### src/rtl/mips_multicycle_control_if.sv
// Control/datapath signal bundle for the multicycle MIPS controller.
// master = controller side, slave = datapath side.
interface mips_multicycle_control_if;
    logic [5:0] opcode;
    logic [5:0] funct;
    logic       zero;
    logic       pc_en;
    logic [1:0] pc_src;
    logic       iord;
    logic       mem_wr_ena;
    logic       ir_write;
    logic       mdr_write;
    logic       reg_write;
    logic [1:0] reg_dst;
    logic [1:0] mem_to_reg;
    logic [1:0] alu_src_a;
    logic [1:0] alu_src_b;
    logic       imm_zext;
    logic [3:0] alu_ctrl;
    logic       illegal_op;
    logic [3:0] state;

    modport master (
        input  opcode, funct, zero,
        output pc_en, pc_src, iord, mem_wr_ena, ir_write, mdr_write, reg_write,
               reg_dst, mem_to_reg, alu_src_a, alu_src_b, imm_zext, alu_ctrl,
               illegal_op, state
    );

    modport slave (
        output opcode, funct, zero,
        input  pc_en, pc_src, iord, mem_wr_ena, ir_write, mdr_write, reg_write,
               reg_dst, mem_to_reg, alu_src_a, alu_src_b, imm_zext, alu_ctrl,
               illegal_op, state
    );
endinterface

### src/rtl/mips_multicycle_control.sv
// Main control FSM of the multicycle MIPS core: sequences fetch/decode/execute/
// memory/writeback and drives every datapath enable and mux select.
module mips_multicycle_control #(
    parameter int unsigned MEM_LAT = 1
) (
    input  logic                             clk,
    input  logic                             rstb,
    mips_multicycle_control_if.master        ctl
);
    typedef enum logic [3:0] {
        FETCH   = 4'd0,  DECODE = 4'd1,  MEMADR = 4'd2,  MEMRD  = 4'd3,
        MEMWB   = 4'd4,  MEMWR  = 4'd5,  RTEXE  = 4'd6,  RTWB   = 4'd7,
        BRANCH  = 4'd8,  ITEXE  = 4'd9,  ITWB   = 4'd10, JUMP   = 4'd11,
        JAL     = 4'd12, JR     = 4'd13, ILLEGAL = 4'd14
    } state_e;

    localparam logic [2:0] LAT = 3'(MEM_LAT);

    localparam logic [5:0] OP_RTYPE = 6'h00, OP_J    = 6'h02, OP_JAL  = 6'h03;
    localparam logic [5:0] OP_BEQ   = 6'h04, OP_BNE  = 6'h05, OP_ADDI = 6'h08;
    localparam logic [5:0] OP_SLTI  = 6'h0A, OP_ANDI = 6'h0C, OP_ORI  = 6'h0D;
    localparam logic [5:0] OP_LW    = 6'h23, OP_SW   = 6'h2B;

    localparam logic [5:0] F_SLL = 6'h00, F_SRL = 6'h02, F_JR  = 6'h08, F_ADD = 6'h20;
    localparam logic [5:0] F_SUB = 6'h22, F_AND = 6'h24, F_OR  = 6'h25, F_SLT = 6'h2A;

    localparam logic [3:0] ALU_AND = 4'b0000, ALU_OR  = 4'b0001, ALU_ADD = 4'b0010;
    localparam logic [3:0] ALU_SUB = 4'b0110, ALU_SLT = 4'b0111, ALU_SLL = 4'b1000;
    localparam logic [3:0] ALU_SRL = 4'b1001;

    state_e     state_q, state_d;
    logic [2:0] cnt_q, cnt_d;
    logic       wait_done;

    assign wait_done = (cnt_q == LAT);

    function automatic logic rt_alu_op(input logic [5:0] f);
        case (f)
            F_ADD, F_SUB, F_AND, F_OR, F_SLT, F_SLL, F_SRL: rt_alu_op = 1'b1;
            default:                                        rt_alu_op = 1'b0;
        endcase
    endfunction

    function automatic logic [3:0] rt_alu_ctrl(input logic [5:0] f);
        case (f)
            F_SUB:   rt_alu_ctrl = ALU_SUB;
            F_AND:   rt_alu_ctrl = ALU_AND;
            F_OR:    rt_alu_ctrl = ALU_OR;
            F_SLT:   rt_alu_ctrl = ALU_SLT;
            F_SLL:   rt_alu_ctrl = ALU_SLL;
            F_SRL:   rt_alu_ctrl = ALU_SRL;
            default: rt_alu_ctrl = ALU_ADD;
        endcase
    endfunction

    always_ff @(posedge clk or negedge rstb) begin
        if (!rstb) begin
            state_q <= FETCH;
            cnt_q   <= '0;
        end else begin
            state_q <= state_d;
            cnt_q   <= cnt_d;
        end
    end

    // Wait counter only runs in FETCH/MEMRD; every transition leaves it at 0.
    always_comb begin
        state_d = FETCH;
        cnt_d   = '0;
        case (state_q)
            FETCH: begin
                if (wait_done) state_d = DECODE;
                else begin
                    state_d = FETCH;
                    cnt_d   = cnt_q + 3'd1;
                end
            end
            DECODE: begin
                case (ctl.opcode)
                    OP_LW, OP_SW:                        state_d = MEMADR;
                    OP_RTYPE: begin
                        if (ctl.funct == F_JR)           state_d = JR;
                        else if (rt_alu_op(ctl.funct))   state_d = RTEXE;
                        else                             state_d = ILLEGAL;
                    end
                    OP_BEQ, OP_BNE:                      state_d = BRANCH;
                    OP_ADDI, OP_ANDI, OP_ORI, OP_SLTI:   state_d = ITEXE;
                    OP_J:                                state_d = JUMP;
                    OP_JAL:                              state_d = JAL;
                    default:                             state_d = ILLEGAL;
                endcase
            end
            MEMADR: state_d = (ctl.opcode == OP_SW) ? MEMWR : MEMRD;
            MEMRD: begin
                if (wait_done) state_d = MEMWB;
                else begin
                    state_d = MEMRD;
                    cnt_d   = cnt_q + 3'd1;
                end
            end
            RTEXE:   state_d = RTWB;
            ITEXE:   state_d = ITWB;
            default: state_d = FETCH;
        endcase
    end

    always_comb begin
        ctl.pc_en      = 1'b0;
        ctl.pc_src     = 2'b00;
        ctl.iord       = 1'b0;
        ctl.mem_wr_ena = 1'b0;
        ctl.ir_write   = 1'b0;
        ctl.mdr_write  = 1'b0;
        ctl.reg_write  = 1'b0;
        ctl.reg_dst    = 2'b00;
        ctl.mem_to_reg = 2'b00;
        ctl.alu_src_a  = 2'b00;
        ctl.alu_src_b  = 2'b00;
        ctl.imm_zext   = 1'b0;
        ctl.alu_ctrl   = ALU_AND;
        ctl.illegal_op = 1'b0;
        case (state_q)
            FETCH: begin
                ctl.alu_src_b = 2'b01;
                ctl.alu_ctrl  = ALU_ADD;
                ctl.ir_write  = wait_done;
                ctl.pc_en     = wait_done;
            end
            DECODE: begin
                ctl.alu_src_b = 2'b11;
                ctl.alu_ctrl  = ALU_ADD;
            end
            MEMADR: begin
                ctl.alu_src_a = 2'b01;
                ctl.alu_src_b = 2'b10;
                ctl.alu_ctrl  = ALU_ADD;
            end
            MEMRD: begin
                ctl.iord      = 1'b1;
                ctl.mdr_write = wait_done;
            end
            MEMWB: begin
                ctl.reg_write  = 1'b1;
                ctl.mem_to_reg = 2'b01;
            end
            MEMWR: begin
                ctl.iord       = 1'b1;
                ctl.mem_wr_ena = 1'b1;
            end
            RTEXE: begin
                ctl.alu_src_a = (ctl.funct == F_SLL || ctl.funct == F_SRL) ? 2'b10 : 2'b01;
                ctl.alu_ctrl  = rt_alu_ctrl(ctl.funct);
            end
            RTWB: begin
                ctl.reg_write = 1'b1;
                ctl.reg_dst   = 2'b01;
            end
            BRANCH: begin
                ctl.alu_src_a = 2'b01;
                ctl.alu_ctrl  = ALU_SUB;
                ctl.pc_src    = 2'b01;
                ctl.pc_en     = (ctl.opcode == OP_BNE) ? !ctl.zero : ctl.zero;
            end
            ITEXE: begin
                ctl.alu_src_a = 2'b01;
                ctl.alu_src_b = 2'b10;
                case (ctl.opcode)
                    OP_ANDI: ctl.alu_ctrl = ALU_AND;
                    OP_ORI:  ctl.alu_ctrl = ALU_OR;
                    OP_SLTI: ctl.alu_ctrl = ALU_SLT;
                    default: ctl.alu_ctrl = ALU_ADD;
                endcase
                ctl.imm_zext = (ctl.opcode == OP_ANDI || ctl.opcode == OP_ORI);
            end
            ITWB: ctl.reg_write = 1'b1;
            JUMP: begin
                ctl.pc_src = 2'b10;
                ctl.pc_en  = 1'b1;
            end
            JAL: begin
                ctl.pc_src     = 2'b10;
                ctl.pc_en      = 1'b1;
                ctl.reg_write  = 1'b1;
                ctl.reg_dst    = 2'b10;
                ctl.mem_to_reg = 2'b10;
            end
            JR: begin
                ctl.pc_src = 2'b11;
                ctl.pc_en  = 1'b1;
            end
            ILLEGAL: ctl.illegal_op = 1'b1;
            default: ;
        endcase
    end

    assign ctl.state = state_q;
endmodule

### src/flat_wrapper.sv
// flat-port wrapper written by rule: the top's interface ports become plain ports
module mips_multicycle_control_flat 
#(
    parameter int unsigned MEM_LAT = 1
)
  (clk, rstb, ctl_opcode, ctl_funct, ctl_zero, ctl_pc_en, ctl_pc_src, ctl_iord, ctl_mem_wr_ena, ctl_ir_write, ctl_mdr_write, ctl_reg_write, ctl_reg_dst, ctl_mem_to_reg, ctl_alu_src_a, ctl_alu_src_b, ctl_imm_zext, ctl_alu_ctrl, ctl_illegal_op, ctl_state);
  mips_multicycle_control_if ctl_i ();
  input  logic clk;
  input  logic rstb;
  input wire logic [$bits(ctl_i.opcode)-1:0] ctl_opcode;
  input wire logic [$bits(ctl_i.funct)-1:0] ctl_funct;
  input wire logic [$bits(ctl_i.zero)-1:0] ctl_zero;
  output wire logic [$bits(ctl_i.pc_en)-1:0] ctl_pc_en;
  output wire logic [$bits(ctl_i.pc_src)-1:0] ctl_pc_src;
  output wire logic [$bits(ctl_i.iord)-1:0] ctl_iord;
  output wire logic [$bits(ctl_i.mem_wr_ena)-1:0] ctl_mem_wr_ena;
  output wire logic [$bits(ctl_i.ir_write)-1:0] ctl_ir_write;
  output wire logic [$bits(ctl_i.mdr_write)-1:0] ctl_mdr_write;
  output wire logic [$bits(ctl_i.reg_write)-1:0] ctl_reg_write;
  output wire logic [$bits(ctl_i.reg_dst)-1:0] ctl_reg_dst;
  output wire logic [$bits(ctl_i.mem_to_reg)-1:0] ctl_mem_to_reg;
  output wire logic [$bits(ctl_i.alu_src_a)-1:0] ctl_alu_src_a;
  output wire logic [$bits(ctl_i.alu_src_b)-1:0] ctl_alu_src_b;
  output wire logic [$bits(ctl_i.imm_zext)-1:0] ctl_imm_zext;
  output wire logic [$bits(ctl_i.alu_ctrl)-1:0] ctl_alu_ctrl;
  output wire logic [$bits(ctl_i.illegal_op)-1:0] ctl_illegal_op;
  output wire logic [$bits(ctl_i.state)-1:0] ctl_state;
  assign ctl_i.opcode = ctl_opcode;
  assign ctl_i.funct = ctl_funct;
  assign ctl_i.zero = ctl_zero;
  assign ctl_pc_en = ctl_i.pc_en;
  assign ctl_pc_src = ctl_i.pc_src;
  assign ctl_iord = ctl_i.iord;
  assign ctl_mem_wr_ena = ctl_i.mem_wr_ena;
  assign ctl_ir_write = ctl_i.ir_write;
  assign ctl_mdr_write = ctl_i.mdr_write;
  assign ctl_reg_write = ctl_i.reg_write;
  assign ctl_reg_dst = ctl_i.reg_dst;
  assign ctl_mem_to_reg = ctl_i.mem_to_reg;
  assign ctl_alu_src_a = ctl_i.alu_src_a;
  assign ctl_alu_src_b = ctl_i.alu_src_b;
  assign ctl_imm_zext = ctl_i.imm_zext;
  assign ctl_alu_ctrl = ctl_i.alu_ctrl;
  assign ctl_illegal_op = ctl_i.illegal_op;
  assign ctl_state = ctl_i.state;
  mips_multicycle_control #(.MEM_LAT(MEM_LAT)) u_core (.clk(clk), .rstb(rstb), .ctl(ctl_i));
endmodule
### config.mk
export PLATFORM = ihp-sg13g2
export DESIGN_NAME = mips_multicycle_control_flat
export DESIGN_NICKNAME = d
export VERILOG_FILES = /design/src/rtl/mips_multicycle_control_if.sv /design/src/rtl/mips_multicycle_control.sv /design/src/flat_wrapper.sv
export SDC_FILE = /design/constraint.sdc
export NUM_CORES = 1
export LEC_CHECK = 0
export ABC_AREA = 1
export BUFFER_PORTS_ARGS = -buffer_cell sg13g2_buf_2
export CORE_AREA = 20 20 83 86
export DETAILED_ROUTE_END_ITERATION = 10
export DIE_AREA = 0 0 103 106
export PLACE_DENSITY = 0.76
export SKIP_LAST_GASP = 1
export SYNTH_ARGS = -nofsm -noshare
export SYNTH_HDL_FRONTEND = slang
export SYNTH_SLANG_ARGS = --single-unit
### constraint.sdc
create_clock -name clk -period 1 [get_ports clk]
set_clock_uncertainty 0.2 [all_clocks]
set_input_delay 0.05 -clock clk [delete_from_list [all_inputs] [get_ports clk]]
set_output_delay 0.05 -clock clk [all_outputs]
set_load 0.02 [all_outputs]
==> results.md, run 1 <==
- Outcome: finished with violations
- Failing checks: setup timing
- XOR/XNOR share of the synthesized area: less than 1%
- Slew @ Worst Pin: 0.170 ns
- Cts bufs inserted: 3
- Number of H-tree levels: 1
- Routed via count: between 1k and 1.5k
- Die area: 10,900 um2
- Vias in the first global route: 1,456
- CP Buf/Inv Count: 3
- Main combinational cell family by area after synthesis: simple AND/OR/NAND/NOR gates
- Syn Std Cell Area: roughly 1600 um2
- DRC Markers: 0
- Switch Pwr: around 1000 uW
- Switching Share: 42.8%
- Tapcells: 0
- Max VDD drop: about 11 mV
- Dpl hpwl: between 3000 and 4000 um
- Initial DRC count: 55
- CTS tree: built
- Simple-Gate Fraction of Synth Area: between 50% and 60%
- Largest net degree at the start of global routing: 8
- Routed Wire Length: roughly 5600 um
- R2R setup slack: -0.16 ns
- Final WS setup: -0.266 ns
- First-pass GRT wire length: just under 9000 um
- Hold Path Stages: 5
- CP Cell Sequence: buf_2 -> nor2b_2 -> inv_2 -> nor2_2 -> and2_2 -> nand2_2 -> nand2_2 -> nor2_2 -> nand2_2 -> buf_8
- Seq/Total Area, Yosys: 21.3%
- Wire per inst: between 20 and 25 um
- RSZ-0062 raised after global routing: yes
- Category of the most critical setup path: reg2out
- Power per cell area: roughly 840 nW/um2
- Pre-CTS setup slack: -0.0673 ns
- Mux contribution to synthesized area: 0%
- Clock Power Share: ~6.0%
- Slowest CP cell: dfrbpq_2
- Starting density of the core: 42.7%
- Hold EP: u_core.ctl.state[1]$_DFF_PN0_
- GPL Wtd Cong: about 0.56
- Top cell type by total area after synthesis: dfrbpq_1
- Seq. cell area: 352 um2
- Max transition margin: 93.2%
- Arrival @ worst endpoint: 1.02 ns
- Crit path required time: 0.75 ns
- Ratio of cells with drive above 1 in the final layout: around 48%
- Routed vias/inst: between 5 and 6
- Row count: 16
- Root Buffer: buf_2
- Skew-Pair Late Insertion Delay: roughly 0.16 ns
- Syn-to-layout area delta: 78.0%
- Syn nets: ~170
- Setup TNS: -5.03 ns
- Critical Path End Type: primary output
- Final Hold Fails: 0
- Final-stage net count: ~270
- HP Start: ctl_opcode[3]
- R2r endpoint: u_core.ctl.state[2]$_DFF_PN0_
- CORE AREA: about 3800 um2
- Drt pass-1 iters: 4
- Minimum clock period: approximately 1.3 ns
- GR Overflow Total: 0
- Fmax: a little under 800 MHz
- CP startpoint kind: register
- Comb pwr share: between 70 and 80%
- Worst hold path class: in2reg
- Io pins: 41
- Placed cell count: 230
- CTS Sinks: 7
- Fin util: about three quarters
- Initial antenna violation count: 0
- CP Max Fanout: 4
- Flop pwr share: a little under a quarter
- Synth top area share: between 20% and 30%
- Post-route cell area: roughly 2900 um2
- Post-synthesis compound-gate area fraction: ~9.0%
- Critical path's largest stage delay: ~0.22 ns
- Final ANT Viol Nets: 0
- N_diodes: 0
- Max-Cap Viols: 0
- Cell variety after synth: 24
- Synth top area cells: dfrbpq_1, nand2_1, nor2_1, nor3_2, inv_1
- Chip height: between 100 and 150 um
- Layout Cells excl Fill: ~260
- Port buffer count: 40
- Syn_area_per_cell: 10.5 um2
- Period utilization: 127%
- R2R depth: 9
- Area of the multi-input gates: around 1200 um2
- Placed inst area: 2270 um2
- Max-slew violation count: 0
- Pins over their fanout limit: 0
- Post-Synthesis Cells: around 150
- Cell Int Power: 1370 uW
- Leak: ~0.08 uW
- Worst path most repeated cell: nand2_2
- Synth warnings: 1
- All-Layer GR Usage: approximately 7.4%
- Clock Path Buffers: 2
- #FFs+latches synth: 7
- Top cell family by delay on the critical path: simple AND/OR/NAND/NOR gates
- Final setup viols: 29
- Clock slew at reported path FFs: approximately 0.060 ns
- Fillers: about 200
- Chip Width: between 100 and 150 um
- RR Startpoint: u_core.ctl.state[3]$_DFF_PN0_
worst min-delay path, cell delays in order:
cell and delay (ns):
buf_2 0.08, buf_1 0.08, nand2b_1 0.06, a21oi_1 0.06, nand2_1 0.04
metrics by stage:
stage	power (uW)	hold WS (ns)
2_1_floorplan	1190	-0.0530
3_3_place_gp	1710	0.0917
3_5_place_dp	1740	0.105
4_1_cts	2230	0.0557
5_1_grt	2540	0.0641
6_report	2400	0.0658
per-layer routing:
metal / GRT usage, % / wire, um / vias up
Metal2: 19.8 / 3120 / 603
Metal1: - / - / 703
Metal3: 9.51 / 2130 / 65
Metal5: 0 / 0 / -
Metal4: 2.16 / 390 / 0
logic make-up (layout without fill, tap and decap cells):
logic type / count (synthesis) / count (layout)
AND/OR/NAND/NOR: 105 / 105
buffers and inverters: 26 / 130
AO/OA/AOI/OAI: 15 / 15
flip-flops: 7 / 7
XOR/XNOR: 1 / 1
synthesized netlist by cell type (all sizes together):
library cell  number
a21oi              4
nor2              33
nand3b             3
dfrbpq             7
a221oi             1
xnor2              1
buf                2
nand3              8
a22oi              2
nand4              1
inv               24
and2               1
nor2b              7
nor3              11
nor4               1
nand2             34
o21ai              8
nand2b             6
registers in the layout (all words and copies together) (netlist names):
| register | cells |
|---|---|
| u_core.ctl.state | 4 |
| u_core.cnt_q | 3 |
area by class of cell:
cell class	instances	share of cell area (%)
clock buffer	3	0.948
clock inverter	1	0.190
inverter	24	6.01
multi-input combinational	121	40.9
sequential	7	12.3
timing repair buffer	102	39.7
cells in the final DEF, fill, tap and decap left out:
cell	Yosys	final
o21ai_1	8	8
a22oi_1	2	2
nand3b_1	3	3
inv_2	8	11
xnor2_1	1	1
nor3_1	5	4
buf_1	2	41
buf_2	0	43
nor2_1	26	13
nand2b_1	6	6
nand2_1	27	23
inv_4	1	4
buf_4	0	1
a221oi_1	1	1
and2_2	1	1
inv_1	15	10
nand2_2	7	11
nand3_1	8	8
nor3_2	6	7
nor2b_2	1	1
dfrbpq_2	0	5
a21oi_1	4	4
nor4_1	1	1
buf_8	0	19
nor2_2	7	20
dfrbpq_1	7	2
nand4_1	1	1
nor2b_1	6	6
dlygate4sd3_1	0	1
power groups by stage:
stage,sequential (uW),clock [uW],combinational [uW]
2_1_floorplan,610,0,575
3_3_place_gp,566,0,1140
3_5_place_dp,574,0,1170
4_1_cts,557,138,1530
5_1_grt,576,152,1820
6_report,567,144,1690
how the worst max path moves through the flow:
stage	startpoint	endpoint	slack (ns)	depth (start not counted)
final	u_core.ctl.state[3]$_DFF_PN0_	ctl_alu_ctrl[0]	-0.27	10
after global routing	u_core.ctl.state[3]$_DFF_PN0_	ctl_alu_ctrl[0]	-0.35	10
after CTS	u_core.ctl.state[3]$_DFF_PN0_	ctl_alu_ctrl[0]	-0.22	10
after detailed placement	u_core.ctl.state[3]$_DFF_PN0_	ctl_alu_ctrl[0]	-0.07	9
after global placement	u_core.ctl.state[3]$_DFF_PN0_	ctl_alu_ctrl[0]	-0.03	9
after floorplan	u_core.ctl.state[2]$_DFF_PN0_	ctl_alu_ctrl[0]	-0.06	8
repair_timing:
action	in CTS	in global routing
setup buffers	30	9
endpoints found under the setup margin	28	30
hold endpoints to repair	7	0
cloned	0	0
resized for setup	36	22
hold buffers	1	0
pin swaps	22	19
Note: power is estimated with default switching activity, not from simulation.
==> inputs of run 2 (changes only) <==
--- a/config.mk
+++ b/config.mk
@@ -10,7 +10,7 @@
 export CORE_AREA = 20 20 83 86
 export DETAILED_ROUTE_END_ITERATION = 10
 export DIE_AREA = 0 0 103 106
-export PLACE_DENSITY = 0.76
+export PLACE_DENSITY = 0.71
 export SKIP_LAST_GASP = 1
 export SYNTH_ARGS = -nofsm -noshare
 export SYNTH_HDL_FRONTEND = slang
==> run 2 against run 1 <==
Effect of this change:
- the flow still finishes with violations (setup timing)
- worst hold slack improved by 0.013 ns
- flip-flop and latch count is the same
- utilization decreased by 2.6 points
- power shrank 7.7%
- clock power fell by 9%
- routed wire length is 6.4% lower
- count of clock-buffer cells in the layout did not move
- first-iteration DRC count is 91% higher
- critical path depth is 1 lower
- sequential power fell by 3%
- worst setup slack better by 0.027 ns
- combinational power fell by 9%
- critical path type unchanged
- largest power group unchanged
==> results.md, run 2 (same netlist as run 1, synthesis figures left out) <==
- Initial DRC count: 105 (+91%)
- Dpl hpwl: 4270 um (+7.6%)
- Io pins: 41 (unchanged)
- CP startpoint kind: register
- Port buffer count: 40 (unchanged)
- Starting density of the core: 42.7% (unchanged)
- Final ANT Viol Nets: 0 (unchanged)
- Clock Path Buffers: 2 (unchanged)
- Max-slew violation count: 0 (unchanged)
- N_diodes: 0 (unchanged)
- CORE AREA: 3770 um2 (unchanged)
- Final-stage net count: 273 (-0.36%)
- CTS tree: built
- Ratio of cells with drive above 1 in the final layout: 45.1% (-2.5 points)
- Clock slew at reported path FFs: 0.04 ns (-0.02 ns)
- Leak: 0.0888 uW (+9.3%)
- Commonest cells after routing, fill and taps aside: buf_2, buf_1, nand2_1, nor2_2, nor2_1
- Crit path required time: 0.75 ns (about the same)
- Final WS setup: -0.239 ns (+0.0268 ns)
- Power per cell area: 800 nW/um2 (-4.3%)
- Post-route cell area: 2770 um2 (-3.5%)
- Skew-Pair Late Insertion Delay: 0.16 ns (about the same)
- Arrival @ worst endpoint: 0.99 ns (-0.03 ns)
- CP Cell Sequence: nor2b_2 -> inv_2 -> nor2_2 -> and2_2 -> nand2_2 -> nand2_2 -> nor2_2 -> nand2_2 -> buf_8
- All-Layer GR Usage: 6.96% (-0.43 points)
- Max-Cap Viols: 0 (unchanged)
- Chip height: 106 um (unchanged)
- Pins over their fanout limit: 0 (unchanged)
- RSZ-0062 raised after global routing: yes
- GPL Wtd Cong: 0.569 (+1.1%)
- Initial antenna violation count: 0 (unchanged)
- Drt pass-1 iters: 4 (unchanged)
- Row count: 16 (unchanged)
- Vias in the first global route: 1,333 (-8.4%)
- Slowest CP cell: dfrbpq_2
- Root Buffer: buf_2
- Number of H-tree levels: 1 (unchanged)
- Minimum clock period: 1.24 ns (-0.0268 ns)
- Final Hold Fails: 0 (unchanged)
- Worst path most repeated cell: nand2_2
- Category of the most critical setup path: reg2out
- Chip Width: 103 um (unchanged)
- CP Max Fanout: 4 (unchanged)
- Largest net degree at the start of global routing: 8 (unchanged)
- CTS Sinks: 7 (unchanged)
- Layout Cells excl Fill: 257 (-0.39%)
- Critical Path End Type: primary output
- Outcome: finished with violations
- Routed vias/inst: 5.13 (-3.4%)
- Worst hold path class: in2reg
- Max VDD drop: 6.16 mV (-44%)
- Max reg flops: 4 (unchanged)
- Fmax: 807 MHz (+2.2%)
- Syn-to-layout area delta: 71.8%
- DRC Markers: 0 (unchanged)
- Hold Worst Slack: 0.0791 ns (+0.0133 ns)
- Placed cell count: 236 (+2.6%)
- Period utilization: 124% (-2.7 points)
- GR Overflow Total: 0 (unchanged)
- Placed inst area: 2330 um2 (+2.6%)
- Routed via count: 1,319 (-3.8%)
- Most common cell after layout, fill and taps aside: buf_2
- Fillers: 185 (-5.1%)
- Final setup viols: 27 (-6.9%)
- Cts bufs inserted: 3 (unchanged)
- Slew @ Worst Pin: 0.179 ns (+0.00934 ns)
- Max transition margin: 92.9% (-0.37 points)
- Routed Wire Length: 5280 um (-6.4%)
- Tapcells: 0 (unchanged)
- Wire per inst: 20.5 um (-6.1%)
- Failing checks: setup timing
- First-pass GRT wire length: 8280 um (-6.7%)
- Die area: 10,900 um2 (unchanged)
- Critical path's largest stage delay: 0.20 ns (-0.02 ns)
==> run 2: final cells by class <==
type / instances / area [um2] / area share, %
Clock buffer: 3 / 27.2 / 0.982
Multi-Input combinational cell: 121 / 1160 / 41.7
Inverter: 24 / 171 / 6.16
Clock inverter: 1 / 5.44 / 0.196
Sequential cell: 7 / 352 / 12.7
Timing Repair Buffer: 101 / 1060 / 38.2
==> run 2: path summary, 6_finish.rpt <==
check / from / end / slack (ns) / cells after the start
max in group asynchronous: rstb / u_core.ctl.state[2]$_DFF_PN0_ / 0.27 / 2
min in group asynchronous: rstb / u_core.cnt_q[1]$_DFF_PN0_ / 0.30 / 2
max reg2reg: u_core.ctl.state[3]$_DFF_PN0_ / u_core.ctl.state[2]$_DFF_PN0_ / -0.11 / 9
min reg2reg: u_core.cnt_q[0]$_DFF_PN0_ / u_core.cnt_q[0]$_DFF_PN0_ / 0.16 / 2
max: u_core.ctl.state[2]$_DFF_PN0_ / ctl_alu_ctrl[0] / -0.24 / 9
min: ctl_opcode[3] / u_core.ctl.state[1]$_DFF_PN0_ / 0.08 / 5
==> run 2: per-layer routing <==
layer	track usage (%)	up-vias	part of all wire, %	wire, um
Metal4	0.552	0	6.1	321
Metal2	19.7	577	54	2860
Metal1	-	697	-	-
Metal5	0	-	0	0
Metal3	9.28	45	40	2090
==> run 2: critical path: cells and delay by family, from the launching register on <==
| family | cells | cell delay, ns |
|---|---|---|
| simple gates | 7 | 0.52 |
| buf+inv | 2 | 0.12 |
| flops | 1 | 0.20 |
==> run 2: where the power goes <==
part           switching, uW  internal, uW
clock                   69.0          62.3
sequential              47.7           505
combinational            828           705
total                    945          1270
==> run 2: stage by stage <==
| step | total power, uW | setup WS, ns | utilization (%) | setup TNS, ns |
|---|---|---|---|---|
| 6_report | 2220 | -0.239 | 73.4 | -3.86 |
| 5_1_grt | 2380 | -0.313 | 73.4 | -5.82 |
| 4_1_cts | 2080 | -0.248 | 68.8 | -3.72 |
| 3_5_place_dp | 1800 | -0.131 | 61.7 | -0.691 |
| 3_3_place_gp | 1750 | -0.0725 | 61.7 | -0.270 |
| 2_1_floorplan | 1190 | -0.0564 | - | -0.102 |
==> run 2: repair_timing <==
item	in CTS	in global routing
pin swaps	19	12
gates cloned	0	0
hold buffers	1	0
setup endpoints to repair	26	29
endpoints found under the hold margin	7	0
gates resized for setup	23	24
setup buffers	17	6
==> inputs of run 3 (changes only) <==
--- a/config.mk
+++ b/config.mk
@@ -7,10 +7,10 @@
 export LEC_CHECK = 0
 export ABC_AREA = 1
 export BUFFER_PORTS_ARGS = -buffer_cell sg13g2_buf_2
-export CORE_AREA = 20 20 83 86
+export CORE_AREA = 17 17 80 83
 export DETAILED_ROUTE_END_ITERATION = 10
-export DIE_AREA = 0 0 103 106
-export PLACE_DENSITY = 0.71
+export DIE_AREA = 0 0 97 100
+export PLACE_DENSITY = 0.79
 export SKIP_LAST_GASP = 1
 export SYNTH_ARGS = -nofsm -noshare
 export SYNTH_HDL_FRONTEND = slang
==> run 3 against run 2 <==
Effect of this change:
- largest cell class unchanged
- power increased by 11%
- the run still ends with setup timing unresolved
- fmax down 5.0%
- worst hold slack improved by 0.00080 ns
- clock power is essentially flat
==> results.md, run 3 (same netlist as run 1, synthesis figures left out) <==
- Fin util: 76.4% (+3.0 points)
- HP Start: ctl_opcode[5]
- Wire per inst: 22.4 um (+9.3%)
- Commonest cells after routing, fill and taps aside: buf_2, buf_1, nand2_1, nor2_2, buf_8
- Leak: 0.0837 uW (-5.7%)
- Most common cell after layout, fill and taps aside: buf_2
- Period utilization: 130% (+6.5 points)
- All-Layer GR Usage: 7.41% (+0.46 points)
- R2R setup slack: -0.30 ns (-0.19 ns)
- Chip Width: 97 um (-5.8%)
- CORE AREA: 3770 um2 (unchanged)
- GR Overflow Total: 0 (unchanged)
- Max reg flops: 4 (unchanged)
- Crit path required time: 0.83 ns (+0.08 ns)
- Dpl hpwl: 3810 um (-11%)
- Critical Path End Type: register
- Initial DRC count: 107 (+1.9%)
- Clock slew at reported path FFs: 0.05 ns (about the same)
- Drt pass-1 iters: 4 (unchanged)
- Clock Path Buffers: 2 (unchanged)
- GPL Wtd Cong: 0.520 (-8.6%)
- Syn-to-layout area delta: 78.9%
- DRC Markers: 0 (unchanged)
- Fmax: 767 MHz (-5.0%)
- Slew @ Worst Pin: 0.186 ns (+0.00710 ns)
- Fillers: 181 (-2.2%)
- Tapcells: 0 (unchanged)
- Starting density of the core: 42.7% (unchanged)
- Category of the most critical setup path: reg2reg
- Pins over their fanout limit: 0 (unchanged)
- Worst hold path class: in2reg
- Outcome: finished with violations
- Placed inst area: 2290 um2 (-1.8%)
- CP startpoint kind: register
- Max-Cap Viols: 0 (unchanged)
- Cts bufs inserted: 3 (unchanged)
- Max-slew violation count: 0 (unchanged)
- Final WS setup: -0.304 ns (-0.0645 ns)
- RSZ-0062 raised after global routing: yes
- Max transition margin: 92.6% (-0.28 points)
- Final ANT Viol Nets: 0 (unchanged)
- Arrival @ worst endpoint: 1.14 ns (+0.15 ns)
- Vias in the first global route: 1,340 (+0.53%)
- Area of the multi-input gates: 1170 um2 (+1.6%)
- N_diodes: 0 (unchanged)
- Pre-CTS setup slack: -0.0561 ns (+0.0750 ns)
- CP Max Fanout: 3 (-1)
- Initial antenna violation count: 0 (unchanged)
- Final-stage net count: 278 (+1.8%)
- Failing checks: setup timing
- Routed via count: 1,490 (+13%)
- Die area: 9700 um2 (-11%)
- Ratio of cells with drive above 1 in the final layout: 48.1% (+3.0 points)
- RR Startpoint: u_core.ctl.state[1]$_DFF_PN0_
- Chip height: 100 um (-5.7%)
- Power per cell area: 851 nW/um2 (+6.4%)
- CP Launch Point: u_core.ctl.state[1]$_DFF_PN0_
- First-pass GRT wire length: 8010 um (-3.2%)
- CTS Sinks: 7 (unchanged)
- Seq. cell area: 352 um2 (unchanged)
- Max VDD drop: 11.8 mV (+91%)
- Skew-Pair Late Insertion Delay: 0.15 ns (about the same)
- Final setup viols: 29 (+7.4%)
- Routed Wire Length: 5880 um (+11%)
- Final Hold Fails: 0 (unchanged)
- Row count: 16 (unchanged)
- Routed vias/inst: 5.69 (+11%)
- Root Buffer: buf_2
- CTS tree: built
- Port buffer count: 40 (unchanged)
- Post-route cell area: 2880 um2 (+4.1%)
- Number of H-tree levels: 1 (unchanged)
- Minimum clock period: 1.30 ns (+0.0645 ns)
- Io pins: 41 (unchanged)
- Largest net degree at the start of global routing: 8 (unchanged)
-- run 3: cell types whose count changed in the layout (fill, tap and decap cells not counted), sizes merged --
| cell | delta |
|---|---|
| buf | +5 |
-- run 3: critical path: stages (launching register included) --
cell      delay, ns
dfrbpq_2       0.23
inv_4          0.04
nor2_2         0.08
inv_2          0.06
buf_1          0.09
buf_1          0.09
nor2_2         0.08
buf_2          0.10
nor2b_2        0.12
nor3_1         0.06
nand2_1        0.04
-- run 3: where the power goes --
group | switching (uW) | internal (uW) | total (uW)
Clock | 68.5 | 62.3 | 131
Combinational | 917 | 840 | 1760
Sequential | 62.7 | 505 | 567
-- run 3: final cells by class --
class / instances / share of cell area (%)
multi-input combinational: 121 / 40.7
clock inverter: 1 / 0.189
sequential: 7 / 12.2
timing repair buffer: 106 / 40.1
clock buffer: 3 / 0.943
inverter: 24 / 5.85
-- run 3: final timing paths --
path                                            endpoint  cells after the start
max                        u_core.ctl.state[2]$_DFF_PN0_                     10
min                        u_core.ctl.state[3]$_DFF_PN0_                      6
max reg2reg                u_core.ctl.state[2]$_DFF_PN0_                     10
min reg2reg                    u_core.cnt_q[0]$_DFF_PN0_                      2
max in group asynchronous      u_core.cnt_q[0]$_DFF_PN0_                      2
min in group asynchronous  u_core.ctl.state[0]$_DFF_PN0_                      2
-- run 3: per-stage QoR --
stage	setup TNS, ns	std cells	hold slack (ns)	total power (uW)
after floorplan	-0.102	154	-0.0530	1190
after global placement	-0.172	232	0.0911	1720
after detailed placement	-0.477	232	0.100	1750
after CTS	-3.49	255	0.0738	2180
after global routing	-6.96	262	0.113	2600
final	-5.27	262	0.0799	2450
-- run 3: what timing repair did --
action / CTS / global route
pin swaps: 22 / 15
setup buffers: 23 / 7
endpoints found under the setup margin: 29 / 29
endpoints found under the hold margin: 7 / 0
cloned: 0 / 0
gates resized for setup: 38 / 19
hold buffers: 1 / 0
-- run 3: metal layers --
metal	wire length, um	vias to the layer above	global-route usage (%)
Metal1	-	707	-
Metal4	807	0	0.586
Metal3	2150	103	10.1
Metal2	2920	680	20.6
Metal5	0	-	0
